File: src/rtl/bk_pkg.sv
// rtl/bk_pkg.sv - shared Brent-Kung word width, word type and prefix level count
package bk_pkg;
  localparam int BK_WIDTH = 16;
  typedef logic [BK_WIDTH-1:0] bk_word_t;
  localparam int BK_LEVELS = $clog2(BK_WIDTH);
endpackage

File: src/rtl/bk_prefix_cell.sv
// rtl/bk_prefix_cell.sv - combinational (G,P) black cell; grey use leaves p_o unread
module bk_prefix_cell (
  input  logic g_hi,
  input  logic p_hi,
  input  logic g_lo,
  input  logic p_lo,
  output logic g_o,
  output logic p_o
);
  assign g_o = g_hi | (p_hi & g_lo);
  assign p_o = p_hi & p_lo;
endmodule

File: src/rtl/bk_subtractor_pipe.sv
// rtl/bk_subtractor_pipe.sv - two-stage Brent-Kung subtractor with valid/ready on both sides
// Optional signed-overflow output enabled by defining BK_SUB_OVF_EN.
module bk_subtractor_pipe
  import bk_pkg::*;
#(
  parameter int WIDTH = BK_WIDTH
) (
  input  logic             clk,
  input  logic             rst_n,
  input  logic             in_valid,
  output logic             in_ready,
  input  logic [WIDTH-1:0] a,
  input  logic [WIDTH-1:0] b,
  output logic             out_valid,
  input  logic             out_ready,
  output logic [WIDTH-1:0] diff,
  output logic             borrow
`ifdef BK_SUB_OVF_EN
  ,
  output logic             ovf
`endif
);

  logic     v1, v2, s1_load, s2_load;
  bk_word_t bb, g, p;
  logic [7:0] g_even, l1_g, l1_p;
  logic [3:0] l2_g, l2_p;

  assign s2_load   = !v2 || out_ready;
  assign s1_load   = !v1 || s2_load;
  assign in_ready  = s1_load;
  assign out_valid = v2;

  // Carry-in of 1 is folded into bit 0, so the prefix G over [i:0] is the carry into bit i+1.
  assign bb = ~b;
  assign p  = a ^ bb;
  assign g  = {a[15:1] & bb[15:1], a[0] | bb[0]};

  genvar k;
  for (k = 0; k < 8; k++) begin : g_l1
    assign g_even[k] = g[2*k];
    bk_prefix_cell u_cell (.g_hi(g[2*k+1]), .p_hi(p[2*k+1]), .g_lo(g[2*k]), .p_lo(p[2*k]),
                           .g_o(l1_g[k]), .p_o(l1_p[k]));
  end
  for (k = 0; k < 4; k++) begin : g_l2
    bk_prefix_cell u_cell (.g_hi(l1_g[2*k+1]), .p_hi(l1_p[2*k+1]), .g_lo(l1_g[2*k]),
                           .p_lo(l1_p[2*k]), .g_o(l2_g[k]), .p_o(l2_p[k]));
  end

  bk_word_t   s1_p;
  logic [7:0] s1_ge, s1_l1g, s1_l1p;
  logic [3:0] s1_l2g, s1_l2p;
`ifdef BK_SUB_OVF_EN
  logic       s1_sa, s1_sb;
`endif

  always_ff @(posedge clk or negedge rst_n) begin
    if (!rst_n) begin
      v1 <= 1'b0;
      v2 <= 1'b0;
    end else begin
      if (s1_load) v1 <= in_valid;
      if (s2_load) v2 <= v1;
    end
  end

  always_ff @(posedge clk or negedge rst_n) begin
    if (!rst_n) begin
      s1_p   <= '0;
      s1_ge  <= '0;
      s1_l1g <= '0;
      s1_l1p <= '0;
      s1_l2g <= '0;
      s1_l2p <= '0;
`ifdef BK_SUB_OVF_EN
      s1_sa  <= 1'b0;
      s1_sb  <= 1'b0;
`endif
    end else if (s1_load && in_valid) begin
      s1_p   <= p;
      s1_ge  <= g_even;
      s1_l1g <= l1_g;
      s1_l1p <= l1_p;
      s1_l2g <= l2_g;
      s1_l2p <= l2_p;
`ifdef BK_SUB_OVF_EN
      s1_sa  <= a[15];
      s1_sb  <= b[15];
`endif
    end
  end

  // Stage 2: up-sweep levels 3-4, then down-sweep fills the remaining carries.
  logic [16:0] c;
  logic [1:0]  l3_g, l3_p;
  logic [10:0] grey_p;
  logic        top_p;
  bk_word_t    sum;

  for (k = 0; k < 2; k++) begin : g_l3
    bk_prefix_cell u_cell (.g_hi(s1_l2g[2*k+1]), .p_hi(s1_l2p[2*k+1]), .g_lo(s1_l2g[2*k]),
                           .p_lo(s1_l2p[2*k]), .g_o(l3_g[k]), .p_o(l3_p[k]));
  end
  bk_prefix_cell u_l4 (.g_hi(l3_g[1]), .p_hi(l3_p[1]), .g_lo(l3_g[0]), .p_lo(l3_p[0]),
                       .g_o(c[16]), .p_o(top_p));

  assign c[0] = 1'b1;
  assign c[1] = s1_ge[0];
  assign c[2] = s1_l1g[0];
  assign c[4] = s1_l2g[0];
  assign c[8] = l3_g[0];

  bk_prefix_cell u_c12 (.g_hi(s1_l2g[2]), .p_hi(s1_l2p[2]), .g_lo(c[8]), .p_lo(1'b0),
                        .g_o(c[12]), .p_o(grey_p[0]));
  bk_prefix_cell u_c6  (.g_hi(s1_l1g[2]), .p_hi(s1_l1p[2]), .g_lo(c[4]), .p_lo(1'b0),
                        .g_o(c[6]), .p_o(grey_p[1]));
  bk_prefix_cell u_c10 (.g_hi(s1_l1g[4]), .p_hi(s1_l1p[4]), .g_lo(c[8]), .p_lo(1'b0),
                        .g_o(c[10]), .p_o(grey_p[2]));
  bk_prefix_cell u_c14 (.g_hi(s1_l1g[6]), .p_hi(s1_l1p[6]), .g_lo(c[12]), .p_lo(1'b0),
                        .g_o(c[14]), .p_o(grey_p[3]));
  for (k = 1; k < 8; k++) begin : g_odd
    bk_prefix_cell u_cell (.g_hi(s1_ge[k]), .p_hi(s1_p[2*k]), .g_lo(c[2*k]), .p_lo(1'b0),
                           .g_o(c[2*k+1]), .p_o(grey_p[k+3]));
  end

  assign sum = s1_p ^ c[15:0];

  logic unused_p;
  assign unused_p = ^{grey_p, top_p, s1_l1g[7], s1_l1g[5], s1_l1g[3], s1_l1g[1],
                      s1_l1p[7], s1_l1p[5], s1_l1p[3], s1_l1p[1], s1_l1p[0]};

  always_ff @(posedge clk or negedge rst_n) begin
    if (!rst_n) begin
      diff   <= '0;
      borrow <= 1'b0;
`ifdef BK_SUB_OVF_EN
      ovf    <= 1'b0;
`endif
    end else if (s2_load && v1) begin
      diff   <= sum;
      borrow <= ~c[16];
`ifdef BK_SUB_OVF_EN
      ovf    <= (s1_sa ^ s1_sb) & (s1_sa ^ sum[15]);
`endif
    end
  end

endmodule

File: config.mk
export PLATFORM = asap7
export DESIGN_NAME = bk_subtractor_pipe
export DESIGN_NICKNAME = d
export VERILOG_FILES = /design/src/rtl/bk_pkg.sv /design/src/rtl/bk_prefix_cell.sv /design/src/rtl/bk_subtractor_pipe.sv
export SDC_FILE = /design/constraint.sdc
export NUM_CORES = 1
export LEC_CHECK = 0
export ABC_AREA = 0
export BUFFER_PORTS_ARGS = -buffer_cell BUFx2_ASAP7_75t_R
export CAP_MARGIN = 15
export CORE_MARGIN = 3
export CORE_UTILIZATION = 40
export CORNER = TC
export CTS_CLUSTER_SIZE = 16
export DETAILED_ROUTE_END_ITERATION = 10
export GPL_TIMING_DRIVEN = 0
export PLACE_DENSITY = 0.68
export SLEW_MARGIN = 20
export SYNTH_ARGS = -nofsm -noshare
export SYNTH_HDL_FRONTEND = slang
export SYNTH_SLANG_ARGS = --single-unit
File: constraint.sdc
# times in ps, capacitances in fF
create_clock -name clk -period 540 [get_ports clk]
set_input_delay 27 -clock clk [delete_from_list [all_inputs] [get_ports clk]]
set_output_delay 27 -clock clk [all_outputs]
set_load 0.5 [all_outputs]
==> results of run 1 <==
## synthesized netlist by cell type, types with 2 or more instances
library cell,count
AND2x2,5
AND3x1,12
AND4x1,5
AO21x1,49
AO31x2,3
AO32x1,3
AOI21x1,3
BUFx2,4
BUFx3,5
BUFx6f,3
DFFASRHQNx1,57
INVx1,49
MAJx2,3
NAND2x1,7
NOR2x1,22
OA211x2,2
OA21x2,27
OA31x2,6
OR2x2,3
OR3x1,2
OR4x1,3
XNOR2x2,16
XOR2x2,13
## power breakdown
| group | switching (uW) | leakage [uW] | internal [uW] |
|---|---|---|---|
| clock | 51.1 | 0.00216 | 48.3 |
| sequential | 16.1 | 0.00997 | 138 |
| combinational | 54.8 | 0.0247 | 77.4 |
| total | 122 | 0.0368 | 263 |
## logic make-up (layout without fill, tap and decap cells)
| family | Yosys count | count (layout) | synth area share |
|---|---|---|---|
| fa+ha+maj | 3 | 3 | 0.008483 |
| other cells | 1 | 57 | 0.0009425 |
| simple gates | 65 | 65 | 0.1301 |
| compound gates | 95 | 95 | 0.2209 |
| xor+xnor | 29 | 29 | 0.1002 |
| buf+inv | 62 | 141 | 0.07383 |
| flops | 57 | 57 | 0.4656 |
## metal layers
metal | GRT usage | vias up
M1 | - | 1232
M7 | 0 | -
M4 | 0.02001 | 44
M6 | 0 | 0
M3 | 0.08124 | 199
M2 | 0.08217 | 1717
M5 | 0.02285 | 2
## stage by stage
| stage | hold slack (ps) | setup WS, ps | total power (uW) | cells |
|---|---|---|---|---|
| floorplan | 5.837 | 316.5 | 253.2 | 368 |
| global placement | 55.71 | 306.4 | 287.7 | 500 |
| detailed placement | 56.18 | 304.9 | 289.1 | 500 |
| CTS | 1.707 | 298.9 | 386.5 | 519 |
| global route | 1.098 | 291.0 | 400.5 | 525 |
| finish | 2.236 | 298.2 | 385.6 | 525 |
## critical path, cell delays in order (launching register included)
cell,delay [ps]
DFFASRHQNx1,79
INVx1,27
BUFx2,38
BUFx3,34
AO21x1,22
OA21x2,21
## repair_timing
item | in CTS | in global routing
hold buffers | 3 | 4
hold endpoints to repair | 3 | 23
resized for setup | 0 | 0
## sequential cells by signal, indices dropped and copies added (netlist names)
name	cells
borrow	1
diff	16
out_valid	1
s1_ge	8
s1_l1g	4
s1_l1p	3
s1_l2g	4
s1_l2p	3
s1_p	16
v1	1
## final cells by class
cell class	count	area share
buffer	13	0.02220
clock buffer	11	0.02245
clock inverter	5	0.007820
inverter	49	0.03708
multi-input combinational	192	0.3691
sequential	57	0.3739
tap	78	0.03935
tie	57	0.04314
timing repair buffer	63	0.08502
## layout by cell type (no fill, tap or decap), types with 7 or more instances in the layout
cell / synthesis / layout
BUFx2: 4 / 65
DFFASRHQNx1: 57 / 57
TIEHIx1: 1 / 57
INVx1: 49 / 49
AO21x1: 49 / 49
OA21x2: 27 / 27
NOR2x1: 22 / 22
XNOR2x2: 16 / 16
XOR2x2: 13 / 13
AND3x1: 12 / 12
BUFx4: 0 / 9
NAND2x1: 7 / 7
## how the worst max path moves through the flow
stage | to | start | slack [ps]
final | diff[10]$_DFFE_PN0P_ | v1$_DFFE_PN0P_ | 298
after global routing | diff[8]$_DFFE_PN0P_ | v1$_DFFE_PN0P_ | 291
after CTS | in_ready | out_valid$_DFFE_PN0P_ | 299
after detailed placement | s1_l1g[4]$_DFFE_PN0P_ | out_valid$_DFFE_PN0P_ | 305
after global placement | diff[4]$_DFFE_PN0P_ | v1$_DFFE_PN0P_ | 306
after floorplan | diff[15]$_DFFE_PN0P_ | out_valid$_DFFE_PN0P_ | 316
==> flow_metrics.tcl, run 1 <==
set metrics [dict create \
    status "finished, final reports clean" \
    rows 39 \
    grt_pass1_vias 2957 \
    fin_area_um2 57.80 \
    postCtsSetupBuffers 0 \
    io_buffers 54 \
    critPathLaunchType "flop" \
    reg2reg_slack_ps 298 \
    m4_length_um 132 \
    hold_violations 0 \
    slew_headroom 0.7055 \
    initial_core_util 0.4101 \
    track_usage 0.04201 \
    wirelength_um 982 \
    final_util 0.5108 \
    whs_endpoint "v1$_DFFE_PN0P_" \
    grt_first_pass_wirelength_um 1496 \
    io_pins 55 \
    vias 3194 \
    m3_length_um 462 \
    fin_tns_setup_ps 0 \
    ys.flop_type "DFFASRHQNx1" \
    synth_top_area_frac 0.4656 \
    dieArea_um2 281.3 \
    n_fill_cell 591 \
    worstReg2RegEnd "diff[10]$_DFFE_PN0P_" \
    numCtsBuffers 9 \
    cts-root-buf "BUFx4" \
    syn_area_um2 46.41 \
    post_drt_via_cell_ratio 6.084 \
    syn_avg_cell_area_um2 0.1487 \
    cts_tree "built" \
    rsz0062_at_grt "false" \
    netlist_instances 312 \
    wl_m2_um 327 \
    cts_sinks 57 \
    ff2ff_path_depth 5 \
    path_max_fanout 10 \
    core_um2 113.2 \
    finalNetCount 478 \
    place_congestion 0.5671 \
    regToRegStartpoint "v1$_DFFE_PN0P_" \
    ys_seq_area_frac 0.4656 \
    clk_path_buf_depth 2 \
    dpl.hpwl_um 750.5 \
    path_class "flop to flop" \
    cap_violations 0 \
    clk_latency_ps 62 \
    die_x_um 16.77 \
    drive_above_1_share 0.3937 \
    ys_ff_latch 57 \
    htree_num_levels 3 \
    dpl_cell_area_um2 55.07 \
    worstPathArrival_ps 287 \
    yosys.area.top_type "DFFASRHQNx1" \
    setup_viol_count_final 0 \
    grt_max_degree 58 \
    multi_input_area_um2 21.33 \
    ir_drop_mv 2.545 \
    drc 0 \
    fmax_mhz 4136 \
    syn_to_final_growth_pct 24.54 \
    hold_class "primary input to flop" \
    period_needed_ps 241.8 \
    wl_per_cell_um 1.870 \
    min_path_cells 3 \
    drtAntennaViolNets 0 \
    drv_slew 0 \
    hp-start "out_ready" \
    die_h_um 16.77 \
    grt_overflow 0 \
    synth_area_leaders "DFFASRHQNx1, AO21x1, OA21x2" \
    cp.required_ps 585 \
    p_leak_uw 0.03682 \
    diodes 0 \
    drt_first_iter_violations 81 \
    worstMarginPinSlew_ps 94.22 \
    dr.pass1.iters 4 \
    power.density_nw_per_um2 6671 \
    yosysWarningCount 1 \
    min_period_over_period 0.4477 \
    final-seq-area_um2 21.61 \
    fin_skew_ps 4.250 \
    critPathCaptureType "flop" \
    async_flop_share 1.000 \
    clkTransAtPathRegs_ps 20 \
    yosys.cell_types.count 33 \
]
No activity file was read; power rests on OpenSTA's default activity.
==> run 2, diff against run 1 <==
==> constraint.sdc (replaced) <==
# times in ps, capacitances in fF
create_clock -name clk -period 240 [get_ports clk]
set_input_delay 12 -clock clk [delete_from_list [all_inputs] [get_ports clk]]
set_output_delay 12 -clock clk [all_outputs]
set_load 0.5 [all_outputs]
==> run 2 against run 1 <==
Net effect: setup slack worse by 290 ps; critical path depth stayed put; first-iteration DRC count is 21% lower; non-clock buffer count is 40 higher; register-to-register slack worse by 290 ps.
==> flow_metrics.tcl, run 2 (same netlist as run 1, synthesis figures left out) <==
set metrics [dict create \
    reg2reg_slack_ps 6 \
    grt_first_pass_wirelength_um 1559 \
    clk_path_buf_depth 2 \
    grt_max_degree 58 \
    hold_class "primary input to flop" \
    cp_slowest_cell "DFFASRHQNx1" \
    wl_per_cell_um 1.800 \
    cp.required_ps 285 \
    power.density_nw_per_um2 14520 \
    hold_violations 0 \
    numCtsBuffers 9 \
    dieArea_um2 281.3 \
    place_congestion 0.5671 \
    cts-root-buf "BUFx4" \
    worst_hold_slack_ps 2.382 \
    cts_sinks 57 \
    finalNetCount 518 \
    p_leak_uw 0.03993 \
    setup_viol_count_final 0 \
    diodes 0 \
    htree_num_levels 3 \
    final-seq-area_um2 21.61 \
    dpl.hpwl_um 750.5 \
    track_usage 0.04335 \
    wl_m2_um 329 \
    dr.pass1.iters 4 \
    vias 3416 \
    io_pins 55 \
    multi_input_area_um2 21.33 \
    period_needed_ps 234.1 \
    core_um2 113.2 \
    final_common_cell "BUFx2" \
    clk_latency_ps 62 \
    worstMarginPinSlew_ps 95.86 \
    wirelength_um 1017 \
    cp_cell_sequence "OR2x6 -> NAND2x1 -> BUFx6f -> BUFx3 -> OA21x2" \
    die_h_um 16.77 \
    timing.final.ws_setup_ps 5.888 \
    io_buffers 54 \
    m4_length_um 141 \
    max_stage_delay_ps 79 \
    critPathCaptureType "flop" \
    cap_violations 0 \
    post_drt_via_cell_ratio 6.046 \
    critPathLaunchType "flop" \
    ir_drop_mv 5.808 \
    m3_length_um 490 \
    largest_registers "diff (16), s1_p (16), s1_ge (8)" \
    worstPathArrival_ps 279 \
    min_period_over_period 0.9755 \
    path_max_fanout 10 \
    syn_to_final_growth_pct 31.04 \
    rows 39 \
    initial_core_util 0.4101 \
    drt_first_iter_violations 64 \
    fmax_mhz 4271 \
    cts_tree "built" \
    final_cell_mix "BUFx2, DFFASRHQNx1, TIEHIx1, INVx1, AO21x1" \
    grt_overflow 0 \
    status "finished, final reports clean" \
    drc 0 \
    path_class "flop to flop" \
    drive_above_1_share 0.4435 \
    grt_pass1_vias 3117 \
    slew_headroom 0.7004 \
    clkTransAtPathRegs_ps 22 \
    drtAntennaViolNets 0 \
    drv_slew 0 \
    die_x_um 16.77 \
    dp_slack_ps 4.859 \
    fin_skew_ps 3.735 \
    n_fill_cell 594 \
]
run 2: cell count changes in the layout (fill, tap and decap cells not counted), sizes merged:
cell  delta
BUF     +40
run 2: area by class of cell:
| type | count | area share |
|---|---|---|
| clock inverters | 5 | 0.007432 |
| inverters | 49 | 0.03524 |
| multi-input cells | 192 | 0.3508 |
| flip-flops and latches | 57 | 0.3553 |
| clock buffers | 11 | 0.02134 |
| tie cells | 57 | 0.04100 |
| repair buffers | 103 | 0.1302 |
| well taps | 78 | 0.03740 |
| plain buffers | 13 | 0.02134 |
run 2: through the flow:
| step | instance area [um^2] | TNS, ps | util | std cells | power, uW |
|---|---|---|---|---|---|
| CTS | 59.30 | 0 | 0.5240 | 550 | 879.1 |
| floorplan | 48.86 | 0 | - | 368 | 569.6 |
| global placement | 55.07 | 0 | 0.4867 | 500 | 647.2 |
| finish | 60.81 | 0 | 0.5374 | 565 | 882.9 |
| detailed placement | 55.07 | 0 | 0.4867 | 500 | 650.4 |
| global route | 60.81 | -0.2754 | 0.5374 | 565 | 917.7 |
run 2: final timing paths:
path                                        from                   end  cells after the start
setup reg to reg           out_valid$_DFFE_PN0P_  diff[11]$_DFFE_PN0P_                      5
max in group asynchronous                  rst_n   diff[8]$_DFFE_PN0P_                      6
hold / removal                              b[7]   s1_p[7]$_DFFE_PN0P_                      3
min in group asynchronous                  rst_n  s1_ge[1]$_DFFE_PN0P_                      5
hold reg to reg             s1_ge[0]$_DFFE_PN0P_  s1_ge[0]$_DFFE_PN0P_                      1
setup / recovery           out_valid$_DFFE_PN0P_  diff[11]$_DFFE_PN0P_                      5
run 2: critical path, delay by kind of cell (launching register included):
family                 cells  cell delay (ps)
AOI/OAI and AO/OA          1               26
DFF                        1               79
buffers and inverters      2               53
and+or+nand+nor            2               55
run 2: layer usage:
metal	track usage	part of all wire
M7	0	0
M6	0	0
M5	0.02172	0.054
M4	0.02015	0.14
M3	0.08626	0.48
M2	0.08401	0.32
run 2: power breakdown:
part / leakage (uW) / internal (uW) / total [uW] / switching (uW)
sequential: 0.00997 / 310 / 345 / 35.3
clock: 0.00216 / 109 / 224 / 115
combinational: 0.0278 / 186 / 314 / 128
run 2: repair_timing:
action / 4_1_cts / 5_1_grt
hold buffers: 34 / 7
endpoints found under the setup margin: 0 / 19
setup buffers: 0 / 6
endpoints found under the hold margin: 22 / 25
gates resized for setup: 0 / 1
==> run 3, diff against run 2 <==
==> constraint.sdc (replaced) <==
# times in ps, capacitances in fF
create_clock -name clk -period 230 [get_ports clk]
set_input_delay 11.5 -clock clk [delete_from_list [all_inputs] [get_ports clk]]
set_output_delay 11.5 -clock clk [all_outputs]
set_load 0.5 [all_outputs]
==> run 3 against run 2 <==
Net effect: the flow now finishes with violations (negative setup slack); via count is 1.5% higher; setup slack worse by 6.8 ps; critical path type unchanged; combinational power is 6.7% higher; critical endpoint is now diff[15]$_DFFE_PN0P_; flip-flop and latch count unchanged; cell area rose by 1.2%; global-route usage rose by 0.082 points; largest cell class unchanged; utilization up 0.67 points.
==> flow_metrics.tcl, run 3 (same netlist as run 1, synthesis figures left out) <==
set metrics [dict create \
    final_util 0.5441 \
    grt_max_degree 58 \
    initial_core_util 0.4101 \
    worstSetupStartpoint "out_valid$_DFFE_PN0P_" \
    worstReg2RegEnd "diff[15]$_DFFE_PN0P_" \
    regToRegStartpoint "out_valid$_DFFE_PN0P_" \
    cap_violations 0 \
    n_fill_cell 593 \
    dr.pass1.iters 4 \
    io_pins 55 \
    post_drt_via_cell_ratio 6.074 \
    wirelength_um 1041 \
    die_h_um 16.77 \
    largest_registers "diff (16), s1_p (16), s1_ge (8)" \
    fmax_mhz 4331 \
    path_max_fanout 10 \
    core_um2 113.2 \
    drv_slew 0 \
    fin_cells 571 \
    cts_sinks 57 \
    clk_path_buf_depth 2 \
    dieArea_um2 281.3 \
    swShare 0.3160 \
    worstPathArrival_ps 274 \
    dpl.hpwl_um 750.5 \
    hold_class "primary input to flop" \
    hp-start "a[11]" \
    drive_above_1_share 0.4544 \
    diodes 0 \
    finalNetCount 524 \
    final_common_cell "BUFx2" \
    syn_to_final_growth_pct 32.67 \
    clkTransAtPathRegs_ps 22 \
    numCtsBuffers 9 \
    violations "negative setup slack" \
    track_usage 0.04417 \
    final_cell_mix "BUFx2, DFFASRHQNx1, TIEHIx1, AO21x1, INVx1" \
    cp.required_ps 274 \
    die_x_um 16.77 \
    placed_cells 500 \
    slew_headroom 0.7017 \
    cp_cell_sequence "OR2x6 -> BUFx12f -> AND5x1 -> AOI21x1 -> AND4x2" \
    setup_viol_count_final 2 \
    min_path_cells 3 \
    clkPwrFrac 0.252 \
    p_comb_frac 0.360 \
    timing.final.ws_setup_ps -0.8794 \
    io_buffers 54 \
    critPathCaptureType "flop" \
    intPower_uw 635.2 \
    grt_pass1_vias 3186 \
    vias 3468 \
    drc 0 \
    seq_power_share 0.388 \
    max_stage_delay_ps 78 \
    power.total_uw 928.8 \
    whs_endpoint "s1_l2g[2]$_DFFE_PN0P_" \
    place_congestion 0.5671 \
    cts_tree "built" \
    rsz0062_at_grt "true" \
    hold_violations 0 \
    status "complete, but fails checks" \
    worstMarginPinSlew_ps 95.47 \
    worst_hold_slack_ps 1.690 \
    reg2reg_slack_ps -0.9 \
    cts-root-buf "BUFx4" \
    htree_num_levels 3 \
    period_needed_ps 230.9 \
    power.density_nw_per_um2 15090 \
    fin_skew_ps 3.766 \
    ir_drop_mv 5.982 \
    grt_overflow 0 \
    path_class "flop to flop" \
    clk_latency_ps 62 \
    rows 39 \
    power_switching_uw 293.5 \
    grt_first_pass_wirelength_um 1589 \
    min_period_over_period 1.004 \
    wl_per_cell_um 1.823 \
    drt_first_iter_violations 54 \
    drtAntennaViolNets 0 \
    p_leak_uw 0.04094 \
    critPathLaunchType "flop" \
    cp_slowest_cell "DFFASRHQNx1" \
    ff2ff_path_depth 5 \
]
[run 3: cell types whose count changed in the layout (fill, tap and decap cells not counted), sizes merged]
cell  change
BUF       +6
[run 3: worst max path at each step]
stage                                       end  slack (ps)
final                      diff[15]$_DFFE_PN0P_        -0.9
after global routing      s1_l2p[3]$_DFFE_PN0P_          -4
after CTS                  diff[13]$_DFFE_PN0P_        -0.5
after detailed placement  s1_l1g[4]$_DFFE_PN0P_          -5
after global placement      diff[4]$_DFFE_PN0P_          -4
after floorplan            diff[15]$_DFFE_PN0P_           6
[run 3: layout make-up]
type / instances / area, um^2 / area share
plain buffers: 13 / 1.487 / 0.02415
multi-input cells: 192 / 21.39 / 0.3474
well taps: 78 / 2.274 / 0.03694
repair buffers: 109 / 8.413 / 0.1366
inverters: 49 / 2.158 / 0.03505
tie cells: 57 / 2.493 / 0.04049
clock buffers: 11 / 1.298 / 0.02108
clock inverters: 5 / 0.4520 / 0.007341
flip-flops and latches: 57 / 21.61 / 0.3509
[run 3: worst max-delay path: cells and delay by family, from the launching register on]
| kind | cells | cell delay (ps) |
|---|---|---|
| simple gates | 3 | 101 |
| flops | 1 | 78 |
| buf+inv | 1 | 20 |
| compound gates | 1 | 12 |
[run 3: power by group through the flow]
stage	registers (uW)	clock network, uW	logic [uW]
4_1_cts	360	234	331
3_3_place_gp	368	0	307
5_1_grt	363	246	354
6_report	360	234	335
3_5_place_dp	369	0	310
2_1_floorplan	364	0	231
[run 3: what timing repair did]
item                       4_1_cts  5_1_grt
gates resized for setup          4        3
pin swaps                        2        3
setup buffers                    7        3
setup endpoints to repair       19       23
gates cloned                     1        0
hold buffers                    35        7
hold endpoints to repair        23       25
[run 3: metrics by stage]
step	setup slack, ps	cell area [um^2]	setup TNS, ps
6_report	-0.8794	61.57	-0.9400
5_1_grt	-3.961	61.57	-13.70
4_1_cts	-0.5302	60.23	-0.5302
3_5_place_dp	-5.141	55.07	-65.00
3_3_place_gp	-3.568	55.07	-36.14
2_1_floorplan	6.459	48.86	0
[run 3: routing by layer]
metal | global-route usage | wire length, um | vias to the layer above
M5 | 0.02228 | 59 | 0
M1 | - | - | 1324
M3 | 0.08857 | 504 | 230
M7 | 0 | 0 | -
M4 | 0.02015 | 143 | 52
M6 | 0 | 0 | 0
M2 | 0.08500 | 334 | 1862
